--- config.mk ---
export PLATFORM = ihp-sg13g2
export DESIGN_NAME = muldiv_sequencer
export DESIGN_NICKNAME = d
export VERILOG_FILES = /design/src/rtl/muldiv_sequencer.sv
export SDC_FILE = /design/constraint.sdc
export NUM_CORES = 1
export LEC_CHECK = 0
export CAP_MARGIN = 30
export CORE_MARGIN = 22
export CORE_UTILIZATION = 30
export DETAILED_ROUTE_END_ITERATION = 10
export DONT_BUFFER_PORTS = 1
export PLACE_DENSITY_LB_ADDON = 0.05
export SETUP_SLACK_MARGIN = 0.4
export SLEW_MARGIN = 20
export SYNTH_ARGS = -nofsm -noshare
export SYNTH_HDL_FRONTEND = slang
export SYNTH_SLANG_ARGS = --single-unit
--- constraint.sdc ---
create_clock -name clk -period 6.5 [get_ports clk]
set_input_delay 0.325 -clock clk [delete_from_list [all_inputs] [get_ports clk]]
set_output_delay 0.325 -clock clk [all_outputs]
set_load 0.05 [all_outputs]
--- src/rtl/muldiv_sequencer.sv ---
// -----------------------------------------------------------------------------
// muldiv_sequencer
// Iterative unsigned multiply/divide unit for the EX stage of the RV32 pipeline.
// Implements MUL, MULHU, DIVU and REMU, one bit per clock:
//   - multiply: shift-add on a 2*XLEN product register (XLEN RUN cycles)
//   - divide:   restoring division on a remainder/quotient pair (XLEN RUN cycles)
// Division by zero bypasses RUN and produces the RISC-V defined results.
//
// Ports:
//   clk    in   rising-edge clock
//   rst    in   synchronous active-high reset
//   start  in   EX holds a valid M-type instruction this cycle
//   op     in   00 MUL, 01 MULHU, 10 DIVU, 11 REMU
//   a, b   in   rs1 / rs2 operands (already forwarded)
//   flush  in   kill any in-flight operation, return to IDLE
//   stall  out  hold IF/ID/EX while an operation is being accepted or run
//   busy   out  sequencer is iterating (RUN)
//   done   out  one-cycle pulse, result valid
//   result out  last completed result, held until the next completion
// -----------------------------------------------------------------------------
module muldiv_sequencer #(
    parameter int XLEN = 32
) (
    input  logic            clk,
    input  logic            rst,
    input  logic            start,
    input  logic [1:0]      op,
    input  logic [XLEN-1:0] a,
    input  logic [XLEN-1:0] b,
    input  logic            flush,
    output logic            stall,
    output logic            busy,
    output logic            done,
    output logic [XLEN-1:0] result
);

    localparam int CW = $clog2(XLEN + 1);

    localparam logic [1:0] OP_MUL   = 2'b00;
    localparam logic [1:0] OP_MULHU = 2'b01;
    localparam logic [1:0] OP_DIVU  = 2'b10;
    localparam logic [1:0] OP_REMU  = 2'b11;

    typedef enum logic [1:0] {
        IDLE = 2'd0,
        RUN  = 2'd1,
        DONE = 2'd2
    } state_t;

    state_t              state_r, state_nxt_s;
    logic [1:0]          op_r;
    logic [XLEN-1:0]     a_r, b_r;
    logic [2*XLEN-1:0]   prod_r;
    logic [XLEN-1:0]     rem_r, quo_r;
    logic [CW-1:0]       cnt_r;
    logic [XLEN-1:0]     result_r;

    logic                load_s, step_s, finish_s, div0_s;
    logic [2*XLEN-1:0]   prod_nxt_s;
    logic [2*XLEN-1:0]   div_nxt_s;
    logic [XLEN-1:0]     result_nxt_s;
    logic [XLEN-1:0]     div0_res_s;

    // One shift-add step: conditional add into the upper half (carry kept in
    // the extra bit), then shift the whole product right by one.
    function automatic logic [2*XLEN-1:0] mul_step(input logic [2*XLEN-1:0] p,
                                                   input logic [XLEN-1:0]   mcand);
        logic [XLEN:0]   hi;
        logic [2*XLEN:0] t;
        if (p[0]) begin
            hi = {1'b0, p[2*XLEN-1:XLEN]} + {1'b0, mcand};
        end else begin
            hi = {1'b0, p[2*XLEN-1:XLEN]};
        end
        t = {hi, p[XLEN-1:0]};
        return t[2*XLEN:1];
    endfunction

    // One restoring-division step. The running remainder is always below the
    // divisor, so the shifted value fits XLEN+1 bits and the kept difference
    // fits back into XLEN bits. Returns {remainder, quotient}.
    function automatic logic [2*XLEN-1:0] div_step(input logic [XLEN-1:0] rem,
                                                   input logic [XLEN-1:0] quo,
                                                   input logic [XLEN-1:0] dvs);
        logic [XLEN:0]   rs;
        logic [XLEN:0]   diff;
        logic [XLEN-1:0] qs;
        rs   = {rem, quo[XLEN-1]};
        qs   = {quo[XLEN-2:0], 1'b0};
        diff = rs - {1'b0, dvs};
        if (!diff[XLEN]) begin
            return {diff[XLEN-1:0], qs | {{(XLEN-1){1'b0}}, 1'b1}};
        end else begin
            return {rs[XLEN-1:0], qs};
        end
    endfunction

    // Next-state decode and datapath step control.
    always_comb begin
        state_nxt_s = state_r;
        load_s      = 1'b0;
        step_s      = 1'b0;
        finish_s    = 1'b0;
        div0_s      = 1'b0;
        case (state_r)
            IDLE: begin
                if (flush) begin
                    state_nxt_s = IDLE;
                end else if (start) begin
                    if (op[1] && (b == {XLEN{1'b0}})) begin
                        state_nxt_s = DONE;
                        div0_s      = 1'b1;
                    end else begin
                        state_nxt_s = RUN;
                        load_s      = 1'b1;
                    end
                end else begin
                    state_nxt_s = IDLE;
                end
            end
            RUN: begin
                if (flush) begin
                    state_nxt_s = IDLE;
                end else begin
                    step_s = 1'b1;
                    if (cnt_r == CW'(1)) begin
                        state_nxt_s = DONE;
                        finish_s    = 1'b1;
                    end else begin
                        state_nxt_s = RUN;
                    end
                end
            end
            DONE: begin
                state_nxt_s = IDLE;
            end
            default: begin
                state_nxt_s = IDLE;
            end
        endcase
    end

    // Step results and per-op result selection from the final step values.
    always_comb begin
        prod_nxt_s   = mul_step(prod_r, a_r);
        div_nxt_s    = div_step(rem_r, quo_r, b_r);
        result_nxt_s = {XLEN{1'b0}};
        case (op_r)
            OP_MUL:   result_nxt_s = prod_nxt_s[XLEN-1:0];
            OP_MULHU: result_nxt_s = prod_nxt_s[2*XLEN-1:XLEN];
            OP_DIVU:  result_nxt_s = div_nxt_s[XLEN-1:0];
            OP_REMU:  result_nxt_s = div_nxt_s[2*XLEN-1:XLEN];
            default:  result_nxt_s = {XLEN{1'b0}};
        endcase
        if (op[0]) begin
            div0_res_s = a;
        end else begin
            div0_res_s = {XLEN{1'b1}};
        end
    end

    // State register.
    always_ff @(posedge clk) begin
        if (rst) begin
            state_r <= IDLE;
        end else begin
            state_r <= state_nxt_s;
        end
    end

    // Operand latch, iteration registers, counter and held result.
    always_ff @(posedge clk) begin
        if (rst) begin
            op_r     <= 2'b00;
            a_r      <= {XLEN{1'b0}};
            b_r      <= {XLEN{1'b0}};
            prod_r   <= {(2*XLEN){1'b0}};
            rem_r    <= {XLEN{1'b0}};
            quo_r    <= {XLEN{1'b0}};
            cnt_r    <= {CW{1'b0}};
            result_r <= {XLEN{1'b0}};
        end else begin
            if (load_s) begin
                op_r   <= op;
                a_r    <= a;
                b_r    <= b;
                prod_r <= {{XLEN{1'b0}}, b};
                rem_r  <= {XLEN{1'b0}};
                quo_r  <= a;
                cnt_r  <= CW'(XLEN);
            end
            if (step_s) begin
                prod_r <= prod_nxt_s;
                rem_r  <= div_nxt_s[2*XLEN-1:XLEN];
                quo_r  <= div_nxt_s[XLEN-1:0];
                cnt_r  <= cnt_r - CW'(1);
            end
            if (finish_s) begin
                result_r <= result_nxt_s;
            end
            if (div0_s) begin
                result_r <= div0_res_s;
            end
        end
    end

    // stall must rise in the accepting cycle, so it is decoded from inputs.
    assign stall  = ((state_r == IDLE) && start && !flush) || (state_r == RUN);
    assign busy   = (state_r == RUN);
    assign done   = (state_r == DONE);
    assign result = result_r;

endmodule
==> flow_summary_export.csv, run 1 <==
group,metric,value,unit
pwr,internal_power,0.003051,W
worst_setup_path,worstPathMaxFanout,8,
worst_setup_path,end_kind,"register",
timing,worst_slew_margin_rel,72.46,%
global_route,track_usage,8.242,%
routing,drc_errors,0,
worst_setup_path,critPathMaxStageDelay,530,ps
cells_and_area,fillers,6368,
floorplan,die_x,353.5,µm
cts,cts_sinks,234,
timing,timing.setup.tns,0,ps
routing,ant_nets,0,
cts,cts_tree,"done",
routing,routed_wirelength,79.89,mm
global_route,antenna_found_initial,0,
timing,finClkSkew,5.985,ps
cells_and_area,final_util,32.84,%
cells_and_area,multi_input_area,14540,µm²
worst_setup_path,cp_cell_sequence,"nor4_1, nand4_1, nor4_1, and4_1, nor2_1, nor2_1, buf_1, buf_1, buf_1, buf_1, nand2_1, a21oi_1",
timing,drv_fanout,0,
pwr,combPwrFrac,8.1,%
pwr,power.switching,0.0007344,W
timing,drv_slew,0,
timing,rsz0062_at_grt,"false",
cells_and_area,final_cell_mix,"319 x nand2_1, 267 x a21oi_1, 234 x dfrbpq_1, 234 x tiehi, 143 x o21ai_1",
cts,cts.htree.levels,3,
routing,wl_per_cell,36.02,µm
floorplan,start_util,30.37,%
cts,postCtsSetupBuffers,0,
logic_synthesis,ys_types,39,
cells_and_area,design_area,31090,µm²
worst_setup_path,crit_arrival,3560,ps
routing,drtPass1Iterations,5,
floorplan,ioPinCount,105,
logic_synthesis,ys_ff_latch,234,
cells_and_area,mostFrequentLayoutCell,"nand2_1",
global_route,grt_pass1_wl,115.5,mm
floorplan,core,94650,µm²
pwr,p_sw_share,19.38,%
timing,max_freq,292.9,MHz
cts,clk_pin_slew,30,ps
floorplan,dieArea,125000,µm²
pwr,power.density,121.9,nW/µm²
worst_setup_path,required,6640,ps
global_route,grt_max_degree,210,
routing,drt_iter0_drc,637,
worst_setup_path,path_class,"in2reg",
pwr,pwr-share-clk,38.1,%
timing,finalHoldViolCount,0,
cells_and_area,syn2layout_area_growth,8.163,%
global_route,grt_pass1_vias,14578,
logic_synthesis,yosysTopAreaCell,"dfrbpq_1",
cells_and_area,nets,2287,
timing,setup_viol,0,
cells_and_area,drive_gt1_share,3.201,%
floorplan,rows,81,
cts,cts_made_buffers,39,
cts,post_cts_resized,0,
logic_synthesis,mappedNetlistArea,28740,µm²
logic_synthesis,syn_inst,2069,
logic_synthesis,ys_warn_count,1,
placement,dp_hpwl,63.50,mm
timing,worst_pin_slew,690.6,ps
worst_setup_path,crit_path_top_delay_cell,"nor4_1",
placement,gp_congestion,0.5013,
min_path,hp-class,"in2reg",
logic_synthesis,synthDominantCellAreaShare,39.89,%
routing,viasPerCell,6.292,
global_route,gr-total-overflow,0,
logic_synthesis,synth.avg_cell_area,13.89,µm²
placement,io_buffers,0,
cells_and_area,ff_latch_area,11460,µm²
pwr,power_frac_seq,53.8,%
floorplan,die_y,353.5,µm
outcome,status,"complete, no violations",
logic_synthesis,yosysSeqAreaShare,39.89,%
cts,clkLatencyLatePin,280,ps
logic_synthesis,ys_top_cells_by_area,"dfrbpq_1 40%, a21oi_1 8.4%, nand2_1 8.1%",
placement,placed_area,29180,µm²
pwr,vdd_drop_max,0.001365,V
routing,vias,13956,
cells_and_area,antenna_cells,0,
floorplan,taps,0,
job,cap_violations,0,
worst_setup_path,cp-start-kind,"input port",
cts,cts-root-buf,"buf_16",
worst_setup_path,cpMostUsedCell,"buf_1",
cts,holdBufCountCts,0,
cts,clk_path_buf_depth,3,
timing,period_minus_slack,3414,ps
pwr,p_leak,4061,nW
timing,period_share,52.53,%
-- area by class of cell --
cell class | instances | share of cell area (%)
Multi-Input combinational cell | 1482 | 46.79
Sequential cell | 234 | 36.88
Clock buffer | 42 | 6.129
Tie cell | 234 | 5.463
Timing Repair Buffer | 135 | 3.152
Inverter | 91 | 1.593
-- critical path: cells and delay by family --
kind,cells,cell delay (ps)
AO/OA/AOI/OAI,1,70
buffers and inverters,4,1090
AND/OR/NAND/NOR,7,2070
-- flip-flops by register name (all words and copies together), names as in the netlist, 6 cells and up --
name,count
a_r,32
b_r,32
cnt_r,6
prod_r,64
quo_r,32
rem_r,32
result,32
-- cell usage after synthesis (all sizes together) --
library cell	instances
tiehi	1
nand2b	35
nand2	319
nor2	123
a21o	24
dfrbpq	234
o21ai	143
inv	91
nand3b	11
a22oi	78
nor4	18
or4	4
nor2b	41
or2	24
xor2	30
nand4	21
a221oi	44
and4	3
nor3	32
and3	14
mux4	11
mux2	14
and2	40
xnor2	86
a21oi	272
or3	8
nand3	87
buf	261
-- kinds of logic (layout without fill, tap and decap cells) --
logic type             after synthesis  after routing  synth area share [%]
AO/OA/AOI/OAI                      561            561                 19.43
XOR/XNOR                           116            116                 5.859
buffers and inverters              352            268                 9.483
flip-flops                         234            234                 39.89
multiplexers                        25             25                 2.342
other                                1            234               0.02526
AND/OR/NAND/NOR                    780            780                 22.97
-- power by group through the flow --
stage | logic, W | registers, W | clock network [W]
finish | 0.000307 | 0.00204 | 0.00144
detailed placement | 0.000307 | 0.00206 | 0
global placement | 0.000308 | 0.00206 | 0
global route | 0.000346 | 0.00205 | 0.00152
floorplan | 0.000270 | 0.00203 | 0
CTS | 0.000308 | 0.00204 | 0.00146
-- through the flow --
step                      power [W]  cells  setup slack (ps)  hold WS [ps]
final                      0.003789   2218              3086         117.2
after global routing       0.003915   2218              2675         103.6
after CTS                  0.003812   2218              2922         99.38
after detailed placement   0.002364   2176              2598         294.3
after global placement     0.002365   2176              2627         291.0
after floorplan            0.002300   2302              4072         277.6
-- worst paths after layout --
path / depth (start not counted) / from / slack, ps / end
setup / recovery: 12 / b[28] / 3090 / quo_r[18]
hold / removal: 1 / rst / 120 / a_r[29]
setup reg to reg: 17 / rem_r[17] / 3270 / result[4]
hold reg to reg: 2 / b_r[24] / 300 / b_r[24]
-- layer usage --
layer	global-route usage (%)	routed length, µm	vias to the layer above	share of wire [%]
Metal4	0.02687	859	2	1.1
Metal3	15.71	41710	177	52
Metal1	-	-	7241	-
Metal2	17.30	37300	6536	47
Metal5	0	30	-	0.038
(Power assumes the default switching activity.)
==> inputs of run 2 (changes only) <==
- ABC_AREA: not set -> 1
- clock period: 6.5 -> 2.8 ns (I/O delays scaled with it)
==> run 2 against run 1 <==
  * The flow now finishes with violations (hold timing, setup timing)
  * Synthesized cell count decreased by 1.9%
  * Count of clock-buffer cells in the layout unchanged
  * Critical path depth increased by 42
  * Synthesized area decreased by 5.4%
  * Via count increased by 10%
  * Sequential share of layout area decreased by 4.6 points
  * Sequential power increased by 130%
  * Power increased by 140%
  * Combinational power increased to 3.9 times the previous value
  * Worst setup slack got worse by 4300 ps
  * Critical path type is now reg2reg
  * Largest power group unchanged
==> flow_summary_export.csv, run 2 <==
group,metric,value,unit
outcome,status,"finished with violations",
outcome,violations,"hold timing, setup timing",
worst_setup_path,cp-start-kind,"register",
floorplan,rows,79,
worst_setup_path,cpMostUsedCell,"buf_2",
cts,cts_made_buffers,39,
placement,place_ws,-880.7,ps
job,cap_violations,0,
cts,cts_sinks,234,
timing,period_share,143.1,%
logic_synthesis,synth_commonest_cells,"552 x nand2_1, 342 x a21oi_1, 234 x dfrbpq_1",
timing,drv_slew,0,
cells_and_area,nets,2893,
logic_synthesis,synthDominantCellAreaShare,42.17,%
logic_synthesis,mappedNetlistArea,27190,µm²
cts,holdBufCountCts,65,
logic_synthesis,yosysSeqAreaShare,42.17,%
global_route,track_usage,8.401,%
routing,drtPass1Iterations,5,
logic_synthesis,synth.avg_cell_area,13.39,µm²
cells_and_area,syn2layout_area_growth,30.95,%
cells_and_area,fillers,5878,
timing,worst_slew_margin_rel,64.40,%
worst_setup_path,crit_arrival,4150,ps
worst_setup_path,worstPathMaxFanout,3,
pwr,vdd_drop_max,0.01696,V
timing,finalHoldViolCount,17,
cts,clk_pin_slew,30,ps
cells_and_area,final_util,39.68,%
global_route,grt_pass1_wl,114.4,mm
routing,wl_per_cell,27.30,µm
worst_setup_path,path_class,"reg2reg",
cells_and_area,multi_input_area,13410,µm²
timing,hold-worst-slack,-44.24,ps
placement,dp_hpwl,53.34,mm
floorplan,taps,0,
cells_and_area,largest_reg_flops,64,
routing,ant_nets,0,
cells_and_area,regMostFlops,"prod_r",
logic_synthesis,ys_ff_latch,234,
cts,cts_tree,"done",
logic_synthesis,ys_warn_count,1,
logic_synthesis,syn_inst,2030,
worst_setup_path,end_kind,"register",
floorplan,die_y,345.0,µm
timing,rsz0062_at_grt,"true",
floorplan,start_util,30.30,%
global_route,grt_pass1_vias,15798,
cts,clk_path_buf_depth,3,
timing,drv_fanout,0,
pwr,power.density,259.7,nW/µm²
logic_synthesis,ys_types,34,
worst_setup_path,crit_path_top_delay_cell,"dfrbpq_2",
cts,cts.htree.levels,3,
pwr,p_leak,3531,nW
global_route,gr-total-overflow,0,
global_route,grt_max_degree,226,
logic_synthesis,yosysTopAreaCell,"dfrbpq_1",
cells_and_area,antenna_cells,0,
logic_synthesis,synth_ff_type,"dfrbpq_1",
routing,routed_wirelength,77.09,mm
floorplan,die_x,345.0,µm
cts,cts-root-buf,"buf_16",
floorplan,ioPinCount,105,
global_route,antenna_found_initial,1,
timing,period_minus_slack,4008,ps
cells_and_area,final_cell_mix,"523 x buf_1, 479 x nand2_1, 304 x a21oi_1, 234 x tiehi, 227 x dfrbpq_1",
floorplan,dieArea,119000,µm²
cells_and_area,drive_gt1_share,14.45,%
timing,fin_ws,-1208,ps
timing,finClkSkew,6.414,ps
cells_and_area,mostFrequentLayoutCell,"buf_1",
timing,max_freq,249.5,MHz
routing,viasPerCell,5.459,
worst_setup_path,critPathMaxStageDelay,190,ps
min_path,hp-class,"in2reg",
logic_synthesis,ys_top_cells_by_area,"dfrbpq_1 42%, nand2_1 15%, a21oi_1 11%",
logic_synthesis,synth_most_common_cell,"nand2_1",
timing,setup_viol,81,
worst_setup_path,required,2940,ps
cells_and_area,ff_latch_area,11480,µm²
timing,worst_pin_slew,892.6,ps
routing,drc_errors,0,
placement,io_buffers,0,
routing,drt_iter0_drc,644,
routing,vias,15415,
placement,gp_congestion,0.4899,
cts,clkLatencyLatePin,270,ps
floorplan,core,89730,µm²
-- run 2: cell types whose count changed in the layout (fill, tap and decap cells not counted), sizes merged, moves of 29 or more --
cell,change
buf,+497
nand2,+323
o21ai,-97
a21oi,+96
inv,+69
dlygate4sd3,+65
nor2,-62
xnor2,-56
a221oi,-41
and2,-36
a22oi,+33
nor3,-29
-- run 2: critical path, delay by kind of cell, from the launching register on --
kind,cells,cell delay [ps]
AO/OA/AOI/OAI,4,240
AND/OR/NAND/NOR,13,870
flip-flops,1,190
buffers and inverters,37,2580
-- run 2: cells by family after synthesis --
kind of cell / share of synthesized area (%)
AND/OR/NAND/NOR: 26.45
XOR/XNOR: 2.136
flip-flops: 42.17
buffers and inverters: 10.25
AO/OA/AOI/OAI: 18.97
other: 0.02670
-- run 2: worst paths after layout --
check / startpoint / slack, ps / to / depth (start not counted)
max: rem_r[0] / -1210 / result[8] / 54
min: rst / -40 / result[10] / 1
max reg2reg: rem_r[0] / -1210 / result[8] / 54
min reg2reg: cnt_r[2] / 300 / cnt_r[2] / 2
-- run 2: timing repair --
item / CTS / global route
gates cloned: 0 / 0
pin swaps: 30 / 38
hold endpoints to repair: 123 / 1
setup endpoints to repair: 81 / 86
setup buffers: 262 / 28
resized for setup: 75 / 120
-- run 2: power breakdown --
| group | switching [W] | internal [W] |
|---|---|---|
| clock | 0.00115 | 0.00218 |
| sequential | 0.0000588 | 0.00466 |
| combinational | 0.000638 | 0.000563 |
-- run 2: layout make-up --
cell class | instances | area share [%]
clock buffer | 42 | 5.351
inverter | 160 | 2.533
multi-input combinational | 1457 | 37.66
sequential | 234 | 32.23
tie | 234 | 4.770
timing repair buffer | 697 | 17.45
-- run 2: stage by stage --
step | area, µm² | power, W | cells | setup TNS (ps)
floorplan | 28970 | 0.005353 | 2263 | -6314
global placement | 29710 | 0.005561 | 2427 | -44170
detailed placement | 29710 | 0.005562 | 2427 | -46940
CTS | 35020 | 0.009196 | 2796 | -50300
global route | 35600 | 0.009560 | 2824 | -97090
finish | 35600 | 0.009248 | 2824 | -62100
-- run 2: routing by layer --
layer   vias to the layer above  GRT usage [%]  routed length (µm)
Metal2                     6938          20.04               39390
Metal1                     8147              -                   -
Metal5                        -              0                  39
Metal4                        2         0.4134                2832
Metal3                      328          13.80               34830
